**config.mk**
```make
export PLATFORM = ihp-sg13g2
export DESIGN_NAME = memory_stage
export DESIGN_NICKNAME = d
export VERILOG_FILES = /design/src/rtl/memory_stage.sv
export SDC_FILE = /design/constraint.sdc
export NUM_CORES = 1
export LEC_CHECK = 0
export BUFFER_PORTS_ARGS = -buffer_cell sg13g2_buf_2
export CORE_ASPECT_RATIO = 1.25
export CORE_MARGIN = 20
export CORE_UTILIZATION = 55
export CTS_CLUSTER_SIZE = 8
export DETAILED_ROUTE_END_ITERATION = 7
export PLACE_DENSITY = 0.82
export SLEW_MARGIN = 40
export SYNTH_ARGS = -nofsm -noshare
export SYNTH_HDL_FRONTEND = slang
export SYNTH_SLANG_ARGS = --single-unit
```
**constraint.sdc**
```tcl
create_clock -name clk -period 2.7 [get_ports clk]
set_input_delay 0.27 -clock clk [delete_from_list [all_inputs] [get_ports clk]]
set_output_delay 0.27 -clock clk [all_outputs]
set_load 0.03 [all_outputs]
```
**src/rtl/memory_stage.sv**
```systemverilog
// memory_stage: pipeline MEM stage; one data-bus access per load/store, extends load data, registers result for writeback.
// Optional feature: define MEM_MISALIGN_CHECK_EN to flag misaligned accesses instead of issuing them.
module memory_stage #(
  parameter int XLEN   = 64,
  parameter int ADDR_W = 64
) (
  input  logic              clk,
  input  logic              reset,
  input  logic              in_valid,
  output logic              in_ready,
  input  logic [XLEN-1:0]   in_aluout,
  input  logic [XLEN-1:0]   in_stdata,
  input  logic [4:0]        in_dst,
  input  logic              in_memread,
  input  logic              in_memwrite,
  input  logic [1:0]        in_memsize,
  input  logic              in_memunsign,
  output logic              dreq_valid,
  output logic [ADDR_W-1:0] dreq_addr,
  output logic [1:0]        dreq_size,
  output logic [7:0]        dreq_strobe,
  output logic [XLEN-1:0]   dreq_data,
  input  logic              dresp_data_ok,
  input  logic [XLEN-1:0]   dresp_data,
  output logic              out_valid,
  input  logic              out_ready,
  output logic [XLEN-1:0]   out_result,
  output logic [4:0]        out_dst,
  output logic              out_misalign
);
  typedef enum logic [1:0] {IDLE, BUS, HOLD} state_t;
  state_t state_q, state_d;
  logic [ADDR_W-1:0] addr_q, addr_d;
  logic [1:0] size_q, size_d;
  logic [7:0] strobe_q, strobe_d;
  logic [XLEN-1:0] wdata_q, wdata_d, result_q, result_d;
  logic [4:0] dst_q, dst_d;
  logic load_q, load_d, unsign_q, unsign_d, mis_q, mis_d;
  logic accept, is_mem, mis, sext;
  logic [2:0] off;
  logic [7:0] mask;
  logic [XLEN-1:0] sh, ld_ext;
  assign in_ready     = (state_q == IDLE) || (state_q == HOLD && out_ready);
  assign accept       = in_valid && in_ready;
  assign off          = in_aluout[2:0];
  assign is_mem       = in_memread || in_memwrite;
  assign mask         = in_memsize == 2'd0 ? 8'h01 : in_memsize == 2'd1 ? 8'h03 : 8'h0F;
`ifdef MEM_MISALIGN_CHECK_EN
  assign mis = is_mem && (in_memsize == 2'd1 ? off[0] : in_memsize == 2'd2 ? |off[1:0] :
                          in_memsize == 2'd3 ? |off : 1'b0);
`else
  assign mis = 1'b0;
`endif
  assign sh           = dresp_data >> {addr_q[2:0], 3'b000};
  assign sext         = ~unsign_q;
  assign ld_ext       = size_q == 2'd0 ? {{56{sext & sh[7]}}, sh[7:0]} :
                        size_q == 2'd1 ? {{48{sext & sh[15]}}, sh[15:0]} :
                        size_q == 2'd2 ? {{32{sext & sh[31]}}, sh[31:0]} : sh;
  assign dreq_valid   = state_q == BUS;
  assign dreq_addr    = addr_q;
  assign dreq_size    = size_q;
  assign dreq_strobe  = strobe_q;
  assign dreq_data    = wdata_q;
  assign out_valid    = state_q == HOLD;
  assign out_result   = result_q;
  assign out_dst      = dst_q;
  assign out_misalign = mis_q;
  // Next state: capture on accept (including bubble-free capture while retiring), finish bus, or retire.
  always_comb begin
    state_d  = state_q;
    addr_d   = addr_q;
    size_d   = size_q;
    strobe_d = strobe_q;
    wdata_d  = wdata_q;
    result_d = result_q;
    dst_d    = dst_q;
    load_d   = load_q;
    unsign_d = unsign_q;
    mis_d    = mis_q;
    if (accept) begin
      state_d  = (is_mem && !mis) ? BUS : HOLD;
      addr_d   = in_aluout[ADDR_W-1:0];
      size_d   = in_memsize;
      strobe_d = in_memwrite ? (in_memsize == 2'd3 ? 8'hFF : mask << off) : 8'h00;
      wdata_d  = in_stdata << {off, 3'b000};
      result_d = in_aluout;
      dst_d    = in_dst;
      load_d   = in_memread && !in_memwrite;
      unsign_d = in_memunsign;
      mis_d    = mis;
    end else if (state_q == BUS && dresp_data_ok) begin
      state_d  = HOLD;
      result_d = load_q ? ld_ext : result_q;
    end else if (state_q == HOLD && out_ready) begin
      state_d  = IDLE;
    end
  end
  // State and captured fields; reset aborts any open bus access.
  always_ff @(posedge clk or negedge reset) begin
    if (!reset) begin
      state_q  <= IDLE;
      addr_q   <= '0;
      size_q   <= '0;
      strobe_q <= '0;
      wdata_q  <= '0;
      result_q <= '0;
      dst_q    <= '0;
      load_q   <= 1'b0;
      unsign_q <= 1'b0;
      mis_q    <= 1'b0;
    end else begin
      state_q  <= state_d;
      addr_q   <= addr_d;
      size_q   <= size_d;
      strobe_q <= strobe_d;
      wdata_q  <= wdata_d;
      result_q <= result_d;
      dst_q    <= dst_d;
      load_q   <= load_d;
      unsign_q <= unsign_d;
      mis_q    <= mis_d;
    end
  end
endmodule

```
==> impl_metrics.json, run 1 <==
{
  "crit_path_cell_trace": "buf_1, mux2_2, mux4_1, a221oi_1, and2_2, buf_1, buf_1, buf_1, a22oi_1",
  "tns_ns": 0,
  "synth_nets": 1408,
  "final_cell_mix": "buf_2, dfrbpq_1, buf_1, o21ai_1, mux2_1",
  "cts_tree": "built",
  "fp.dieW_um": 219,
  "status": "finished, final reports clean",
  "drive_gt1_share_pct": 26.9,
  "fmax_ghz": 0.464,
  "tapCellCount": 0,
  "p_per_area_nw_per_um2": 582,
  "routedWlPerCell_um": 39.7,
  "synth-seq-cells": 211,
  "final_antenna_net_count": 0,
  "reg2reg_depth": 9,
  "ys.flop_type": "dfrbpq_1",
  "grt_antenna_before_repair": 0,
  "maxSlewHeadroom_pct": 81.2,
  "vias": 12262,
  "required_ns": 2.86,
  "cts_setup_buffers": 0,
  "dpl.hpwl_mm": 56.9,
  "cts_num_sinks": 211,
  "setup_viol": 0,
  "fanout_violations": 0,
  "diodes": 0,
  "use_metal4_pct": 1.66,
  "avgSynthCellArea_sq_um": 18.3,
  "holdBufCountCts": 0,
  "grt_util_all_layers_pct": 14.9,
  "ys_seq_area_share_pct": 46.9,
  "layout_commonest_cell": "buf_2",
  "numCtsBuffers": 32,
  "yosysTopAreaCell": "dfrbpq_1",
  "syn_inst": 1201,
  "busiest_layer": "Metal2",
  "post_cts_resized": 0,
  "grt_overflow": 0,
  "area_growth_pct": 24.4,
  "p_leak_uw": 0.956,
  "die_area_sq_um": 57700,
  "finalWirelength_mm": 67.9,
  "dr.first_iter.drc_count": 1038,
  "ir_drop_mv": 9.31,
  "initial_core_util_pct": 56.3,
  "via_per_inst": 7.17,
  "hold_path.class": "in2reg",
  "drt_first_pass_iters": 4,
  "cpMostUsedCell": "buf_1",
  "slew_viol_final": 0,
  "clk_latency_ns": 0.30,
  "crit_path_max_incr_delay_ns": 0.31,
  "root_buffer": "buf_8",
  "row_count": 58,
  "hold-path-cell-count": 2,
  "cts_max_level": 2,
  "dpl_cell_area_sq_um": 26000,
  "synthesis.area_sq_um": 22000,
  "port_buffers": 416,
  "max_cap_violations": 0,
  "cts_buffer_depth": 3,
  "fin_crit_sh_pct": 79.9,
  "path_max_fanout": 8,
  "clk_pin_slew_ns": 0.03,
  "grt_pass1_wl_mm": 95.6,
  "rsz0062_at_grt": "no",
  "cpMaxStageDelayCell": "dfrbpq_1",
  "core_area_sq_um": 39100,
  "timing_hold_violations_final": 0,
  "arrival_ns": 2.32,
  "yosysTopAreaCellShare_pct": 46.9,
  "ys_top_cells_by_area": "dfrbpq_1, mux2_1, mux4_1",
  "fin_crit_ns": 2.16,
  "grt_pass1_vias": 11743,
  "stdcell_area_sq_um": 27400,
  "grt_max_degree": 9,
  "drc_errors": 0,
  "crit_path_end_kind": "register",
  "clock_skew_ns": 0.0113,
  "io_pins": 418,
  "start_kind": "register",
  "die_h_um": 264,
  "use_metal3_pct": 22.3,
  "synth_cell_types": 30,
  "synth.yosys.warnings": 1,
  "tightest_slew_ns": 0.471,
  "globalplace.congestion": 0.644,
  "path_class": "reg2reg",
  "nNetsFinal": 1918,
  "grtUsagemetal2_pct": 37.5
}
## Yosys cell counts (all sizes together) (16+ instances only)
cell type and instances:
mux4 51, dfrbpq 211, inv 53, mux2 135, a21o 16, o21ai 148
buf 121, nand2 133, nor2b 19, a221oi 17, and2 39, nor2 32
a21oi 69, a22oi 126
## metrics by stage
step	hold WS [ns]	total power (uW)	std cells	util (%)	setup WS, ns
finish	0.128	15900	1711	70.0	0.543
detailed placement	0.277	13300	1677	66.3	0.645
global placement	0.272	13100	1677	66.3	0.736
floorplan	0.262	11000	1201	-	1.17
CTS	0.111	15900	1711	70.0	0.611
global route	0.112	16500	1711	70.0	0.443
## sequential cells by signal (all words and copies together), names as in the netlist
name and count:
out_result 64, dreq_addr 64, dreq_data 64, load_q 1, dreq_strobe 8, dreq_size 2
unsign_q 1, out_dst 5, state_q 2
## path summary, 6_finish.rpt
kind | start | endpoint | slack (ns)
max in group asynchronous | reset | dreq_addr[36]$_DFFE_PN0P_ | 1.63
worst max register to register | dreq_addr[0]$_DFFE_PN0P_ | out_result[59]$_DFFE_PN0P_ | 0.54
worst min register to register | out_result[0]$_DFFE_PN0P_ | out_result[0]$_DFFE_PN0P_ | 0.28
worst min-delay path | out_ready | state_q[1]$_DFFE_PN0P_ | 0.13
min in group asynchronous | reset | out_result[2]$_DFFE_PN0P_ | 0.39
worst max-delay path | dreq_addr[0]$_DFFE_PN0P_ | out_result[59]$_DFFE_PN0P_ | 0.54
## layer usage
layer   vias to the layer above  wire length, um
Metal1                     5585                -
Metal2                     5889            32000
Metal3                      782            29400
Metal4                        6             6430
Metal5                        -               31
## critical path, delay by kind of cell, from the launching register on
family | cells | cell delay, ns
simple gates | 1 | 0.20
flops | 1 | 0.31
mux | 2 | 0.46
buf+inv | 4 | 0.68
compound gates | 2 | 0.37
## logic make-up (layout without fill, tap and decap cells)
kind of cell           count (synthesis)  count (layout)  share of synthesized area (%)
AOI/OAI and AO/OA                    376             376                           17.2
buffers and inverters                174             684                           6.59
DFF                                  211             211                           46.9
muxes                                186             186                           20.0
other                                  1               1                         0.0330
and+or+nand+nor                      253             253                           9.25
## where the power goes
group | switching (uW) | internal [uW]
clock network | 913 | 1690
registers | 609 | 6250
logic | 3930 | 2550
total | 5450 | 10500
## cell type report
| cell class | instances | area, sq um |
|---|---|---|
| multi-input cells | 815 | 10200 |
| clock buffers | 34 | 1430 |
| inverters | 53 | 288 |
| repair buffers | 597 | 5100 |
| fillers | 1730 | 11800 |
| flip-flops and latches | 211 | 10300 |
| tie cells | 1 | 7.26 |
Note: power is estimated with default switching activity, not from simulation.
==> run 2: changes to the inputs <==
CORE_UTILIZATION = 48   (was 55)
PLACE_DENSITY = 0.76   (was 0.82)
clock period = 1.9 ns   (was 2.7 ns; I/O delays follow)
==> impl_metrics.json, run 2 (synthesis gave the netlist of run 1 again) <==
{
  "cts_buffer_depth": 3,
  "path_class": "reg2reg",
  "routedWlPerCell_um": 38.7,
  "p_per_area_nw_per_um2": 823,
  "timing_hold_violations_final": 0,
  "root_buffer": "buf_8",
  "die_area_sq_um": 64700,
  "hold_path.class": "in2reg",
  "drt_first_pass_iters": 5,
  "layout_commonest_cell": "buf_2",
  "hold_ws_ns": 0.0481,
  "setup_viol": 0,
  "crit_path_end_kind": "register",
  "row_count": 62,
  "grt_antenna_before_repair": 0,
  "busiest_layer": "Metal2",
  "final_antenna_net_count": 0,
  "fin_crit_sh_pct": 92.0,
  "vias": 11943,
  "globalplace.congestion": 0.653,
  "tightest_slew_ns": 0.435,
  "area_growth_pct": 25.4,
  "grt_pass1_vias": 11839,
  "arrival_ns": 1.93,
  "clk_pin_slew_ns": 0.03,
  "start_kind": "register",
  "use_metal3_pct": 20.0,
  "fillers": 2291,
  "ir_drop_mv": 17.6,
  "holdBufCountCts": 0,
  "fanout_violations": 0,
  "clock_skew_ns": 0.00709,
  "cts_num_sinks": 211,
  "drc_errors": 0,
  "final_cell_mix": "buf_2, dfrbpq_1, buf_1, o21ai_1, mux2_1",
  "maxSlewHeadroom_pct": 82.7,
  "fp.dieW_um": 232,
  "finalWirelength_mm": 67.1,
  "core_area_sq_um": 44800,
  "required_ns": 2.08,
  "numCtsBuffers": 32,
  "grt_overflow": 0,
  "dpl.hpwl_mm": 57.0,
  "tapCellCount": 0,
  "use_metal4_pct": 1.60,
  "cts_max_level": 2,
  "dr.first_iter.drc_count": 961,
  "initial_core_util_pct": 49.2,
  "slew_viol_final": 0,
  "fin_crit_ns": 1.75,
  "clk_latency_ns": 0.30,
  "fmax_ghz": 0.572,
  "post-place-ws_ns": 0.0891,
  "status": "finished, final reports clean",
  "grt_pass1_wl_mm": 94.8,
  "rsz0062_at_grt": "no",
  "grtUsagemetal2_pct": 32.3,
  "fin_ws_ns": 0.152,
  "p_leak_uw": 1.27,
  "drive_gt1_share_pct": 27.3,
  "path_max_fanout": 8,
  "max_cap_violations": 0,
  "port_buffers": 416,
  "nNetsFinal": 1940,
  "tns_ns": 0,
  "diodes": 0,
  "io_pins": 418,
  "die_h_um": 279,
  "via_per_inst": 6.89,
  "grt_util_all_layers_pct": 13.1,
  "grt_max_degree": 9,
  "cts_tree": "built"
}
## run 2: metrics by stage
step | instances | total power (uW) | utilization, % | instance area, sq um
finish | 1733 | 22700 | 61.7 | 27600
global route | 1733 | 23600 | 61.7 | 27600
CTS | 1732 | 22700 | 61.6 | 27600
detailed placement | 1698 | 19000 | 58.4 | 26200
global placement | 1698 | 18800 | 58.4 | 26200
floorplan | 1201 | 15600 | - | 22000
## run 2: path summary, 6_finish.rpt
check                      slack, ns  cells past startpoint                      start                         end
min in group asynchronous       0.17                      1                      reset  out_result[24]$_DFFE_PN0P_
min reg2reg                     0.28                      2  dreq_data[20]$_DFFE_PN0P_   dreq_data[20]$_DFFE_PN0P_
max in group asynchronous       1.06                      4                      reset   dreq_addr[39]$_DFFE_PN0P_
max                             0.15                      8   dreq_addr[0]$_DFFE_PN0P_  out_result[30]$_DFFE_PN0P_
max reg2reg                     0.15                      8   dreq_addr[0]$_DFFE_PN0P_  out_result[30]$_DFFE_PN0P_
min                             0.05                      2                  out_ready      state_q[1]$_DFFE_PN0P_
## run 2: report_power, final
part | switching [uW] | internal [uW]
registers | 879 | 8890
clock network | 1280 | 2400
logic | 5590 | 3680
total | 7750 | 15000
## run 2: worst max-delay path, cell delays in order (launching register included)
cell and delay [ns]:
dfrbpq_1 0.28, buf_8 0.14, mux2_2 0.19, mux4_1 0.22, a221oi_1 0.21, buf_2 0.15, buf_1 0.19, a22oi_1 0.10
mux2_1 0.13
## run 2: timing repair
action,CTS,global route
setup endpoints to repair,0,3
endpoints found under the hold margin,0,0
setup buffers,0,1
resized for setup,0,0
## run 2: cell type report
class	instances	area [sq um]	share of cell area [%]
flip-flops and latches	211	10300	37.4
multi-input cells	815	10200	37.0
repair buffers	619	5310	19.2
clock buffers	34	1430	5.19
inverters	53	288	1.05
tie cells	1	7.26	0.0263
## run 2: routing by layer
metal	routed length, um	share of wire [%]	vias up
Metal5	194	0.29	-
Metal4	5090	7.6	24
Metal2	32400	48	5679
Metal1	-	-	5659
Metal3	29400	44	581
==> run 3: changes to the inputs <==
--- a/config.mk
+++ b/config.mk
@@ -10,6 +10,6 @@
 export CORE_MARGIN = 20
-export CORE_UTILIZATION = 48
+export CORE_UTILIZATION = 55
 export CTS_CLUSTER_SIZE = 8
 export DETAILED_ROUTE_END_ITERATION = 7
-export PLACE_DENSITY = 0.76
+export PLACE_DENSITY = 0.82
 export SLEW_MARGIN = 40
==> constraint.sdc (replaced) <==
create_clock -name clk -period 2.2 [get_ports clk]
set_input_delay 0.22 -clock clk [delete_from_list [all_inputs] [get_ports clk]]
set_output_delay 0.22 -clock clk [all_outputs]
set_load 0.05 [all_outputs]
==> impl_metrics.json, run 3 (synthesis gave the netlist of run 1 again) <==
{
  "drive_gt1_share_pct": 27.3,
  "slew_viol_final": 0,
  "maxSlewHeadroom_pct": 82.3,
  "post_cts_resized": 0,
  "area_growth_pct": 25.0,
  "grt_pass1_wl_mm": 93.3,
  "drt_first_pass_iters": 4,
  "max_cap_violations": 0,
  "fin_crit_sh_pct": 84.1,
  "p_per_area_nw_per_um2": 756,
  "wl_metal3_mm": 28.4,
  "r2r_end": "out_result[31]$_DFFE_PN0P_",
  "hold_ws_ns": 0.0716,
  "crit_path_cell_trace": "buf_1, mux2_2, mux4_1, a221oi_1, and2_2, buf_1, buf_1, a221oi_1",
  "rrSetupSlack_ns": 0.35,
  "via_per_inst": 6.94,
  "utilization_pct": 70.3,
  "cts_buffer_depth": 3,
  "root_buffer": "buf_8",
  "reg2reg_depth": 8,
  "row_count": 58,
  "setup_viol": 0,
  "cts_setup_buffers": 0,
  "cpMaxStageDelayCell": "mux2_2",
  "metal2_length_mm": 31.7,
  "fp.dieW_um": 219,
  "grt_max_degree": 9,
  "critPathTopFamily": "buffers and inverters",
  "globalplace.congestion": 0.644,
  "r2r-start": "dreq_addr[0]$_DFFE_PN0P_",
  "status": "finished, final reports clean",
  "tns_ns": 0,
  "cp.buffers_inverters": 3,
  "cpMostUsedCell": "buf_1",
  "fin_ws_ns": 0.350,
  "finalWirelength_mm": 66.1,
  "final_antenna_net_count": 0,
  "fmax_ghz": 0.540,
  "p_seq_share_pct": 40.3,
  "final_cell_mix": "buf_2, dfrbpq_1, buf_1, o21ai_1, mux2_1",
  "initial_core_util_pct": 56.3,
  "core_area_sq_um": 39100,
  "rsz0062_at_grt": "no",
  "holdBufCountCts": 0,
  "fin_crit_ns": 1.85,
  "seqCellArea_sq_um": 10300,
  "grt_util_all_layers_pct": 14.4,
  "layout_commonest_cell": "buf_2",
  "multiInputGateArea_sq_um": 10200,
  "cts_num_sinks": 211,
  "combPwrFrac_pct": 44.5,
  "p_int_uw": 12900,
  "power_switching_uw": 7890,
  "path_max_fanout": 8,
  "required_ns": 2.37,
  "port_buffers": 416,
  "start_kind": "register",
  "tapCellCount": 0,
  "drc_errors": 0,
  "post-place-ws_ns": 0.367,
  "clk_latency_ns": 0.30,
  "hold_end": "state_q[1]$_DFFE_PN0P_",
  "io_pins": 418,
  "grt_overflow": 0,
  "crit_path_end_kind": "register",
  "die_h_um": 264,
  "grt_antenna_before_repair": 0,
  "diodes": 0,
  "p_leak_uw": 0.946,
  "fanout_violations": 0,
  "tightest_slew_ns": 0.443,
  "hold-path-cell-count": 2,
  "clock_skew_ns": 0.00925,
  "highest_layer": "Metal5",
  "vias": 11962,
  "wl_metal4_mm": 5.78,
  "path_class": "reg2reg",
  "arrival_ns": 2.02,
  "crit_path_max_incr_delay_ns": 0.24,
  "fin_cells": 1723,
  "clk_pin_slew_ns": 0.03,
  "cts_max_level": 2,
  "dr.first_iter.drc_count": 1009,
  "routedWlPerCell_um": 38.3,
  "die_area_sq_um": 57700,
  "grt_pass1_vias": 11536,
  "swShare_pct": 37.9,
  "hold_path.class": "in2reg",
  "timing_hold_violations_final": 0,
  "nNetsFinal": 1930,
  "numCtsBuffers": 32,
  "cts_tree": "built",
  "dp.cells": 1689,
  "clock_power_share_pct": 15.2,
  "ir_drop_mv": 18.3,
  "dpl.hpwl_mm": 55.5,
  "hold_start": "out_ready",
  "fillers": 1736
}
run 3: metrics by stage:
step                      power (uW)  area, sq um
after detailed placement       17600        26100
after CTS                      20800        27500
after floorplan                14800        22000
after global placement         17400        26100
after global routing           21500        27500
final                          20800        27500
run 3: layout make-up:
| cell class | instances | area share, % |
|---|---|---|
| repair buffers | 609 | 19.0 |
| inverters | 53 | 1.05 |
| flip-flops and latches | 211 | 37.6 |
| tie cells | 1 | 0.0264 |
| clock buffers | 34 | 5.21 |
| multi-input cells | 815 | 37.2 |
run 3: layer usage:
layer   up-vias  GRT usage, %
Metal1     5623             -
Metal2     5680          36.6
Metal3      650          21.5
Metal4        9          1.62
Metal5        -             0
run 3: how the worst max path moves through the flow:
stage,slack [ns],cells after the start,endpoint,startpoint
4_1_cts,0.36,8,out_result[31]$_DFFE_PN0P_,dreq_addr[0]$_DFFE_PN0P_
3_5_place_dp,0.37,8,out_result[31]$_DFFE_PN0P_,dreq_addr[0]$_DFFE_PN0P_
5_1_grt,0.19,8,out_result[36]$_DFFE_PN0P_,dreq_addr[0]$_DFFE_PN0P_
2_1_floorplan,0.59,9,out_result[54]$_DFFE_PN0P_,dreq_addr[0]$_DFFE_PN0P_
3_3_place_gp,0.44,8,out_result[31]$_DFFE_PN0P_,dreq_addr[0]$_DFFE_PN0P_
6_report,0.35,8,out_result[31]$_DFFE_PN0P_,dreq_addr[0]$_DFFE_PN0P_
run 3: power groups by stage:
stage	Combinational, uW	Clock (uW)	Sequential [uW]
6_report	9260	3170	8390
3_5_place_dp	9190	0	8410
2_1_floorplan	3780	0	11000
4_1_cts	9230	3170	8380
3_3_place_gp	9040	0	8360
5_1_grt	9750	3290	8510
run 3: worst reg2reg max path: stages (launching register included):
cell      delay [ns]
dfrbpq_1        0.21
buf_1           0.21
mux2_2          0.24
mux4_1          0.23
a221oi_1        0.24
and2_2          0.22
buf_1           0.12
buf_1           0.16
a221oi_1        0.09
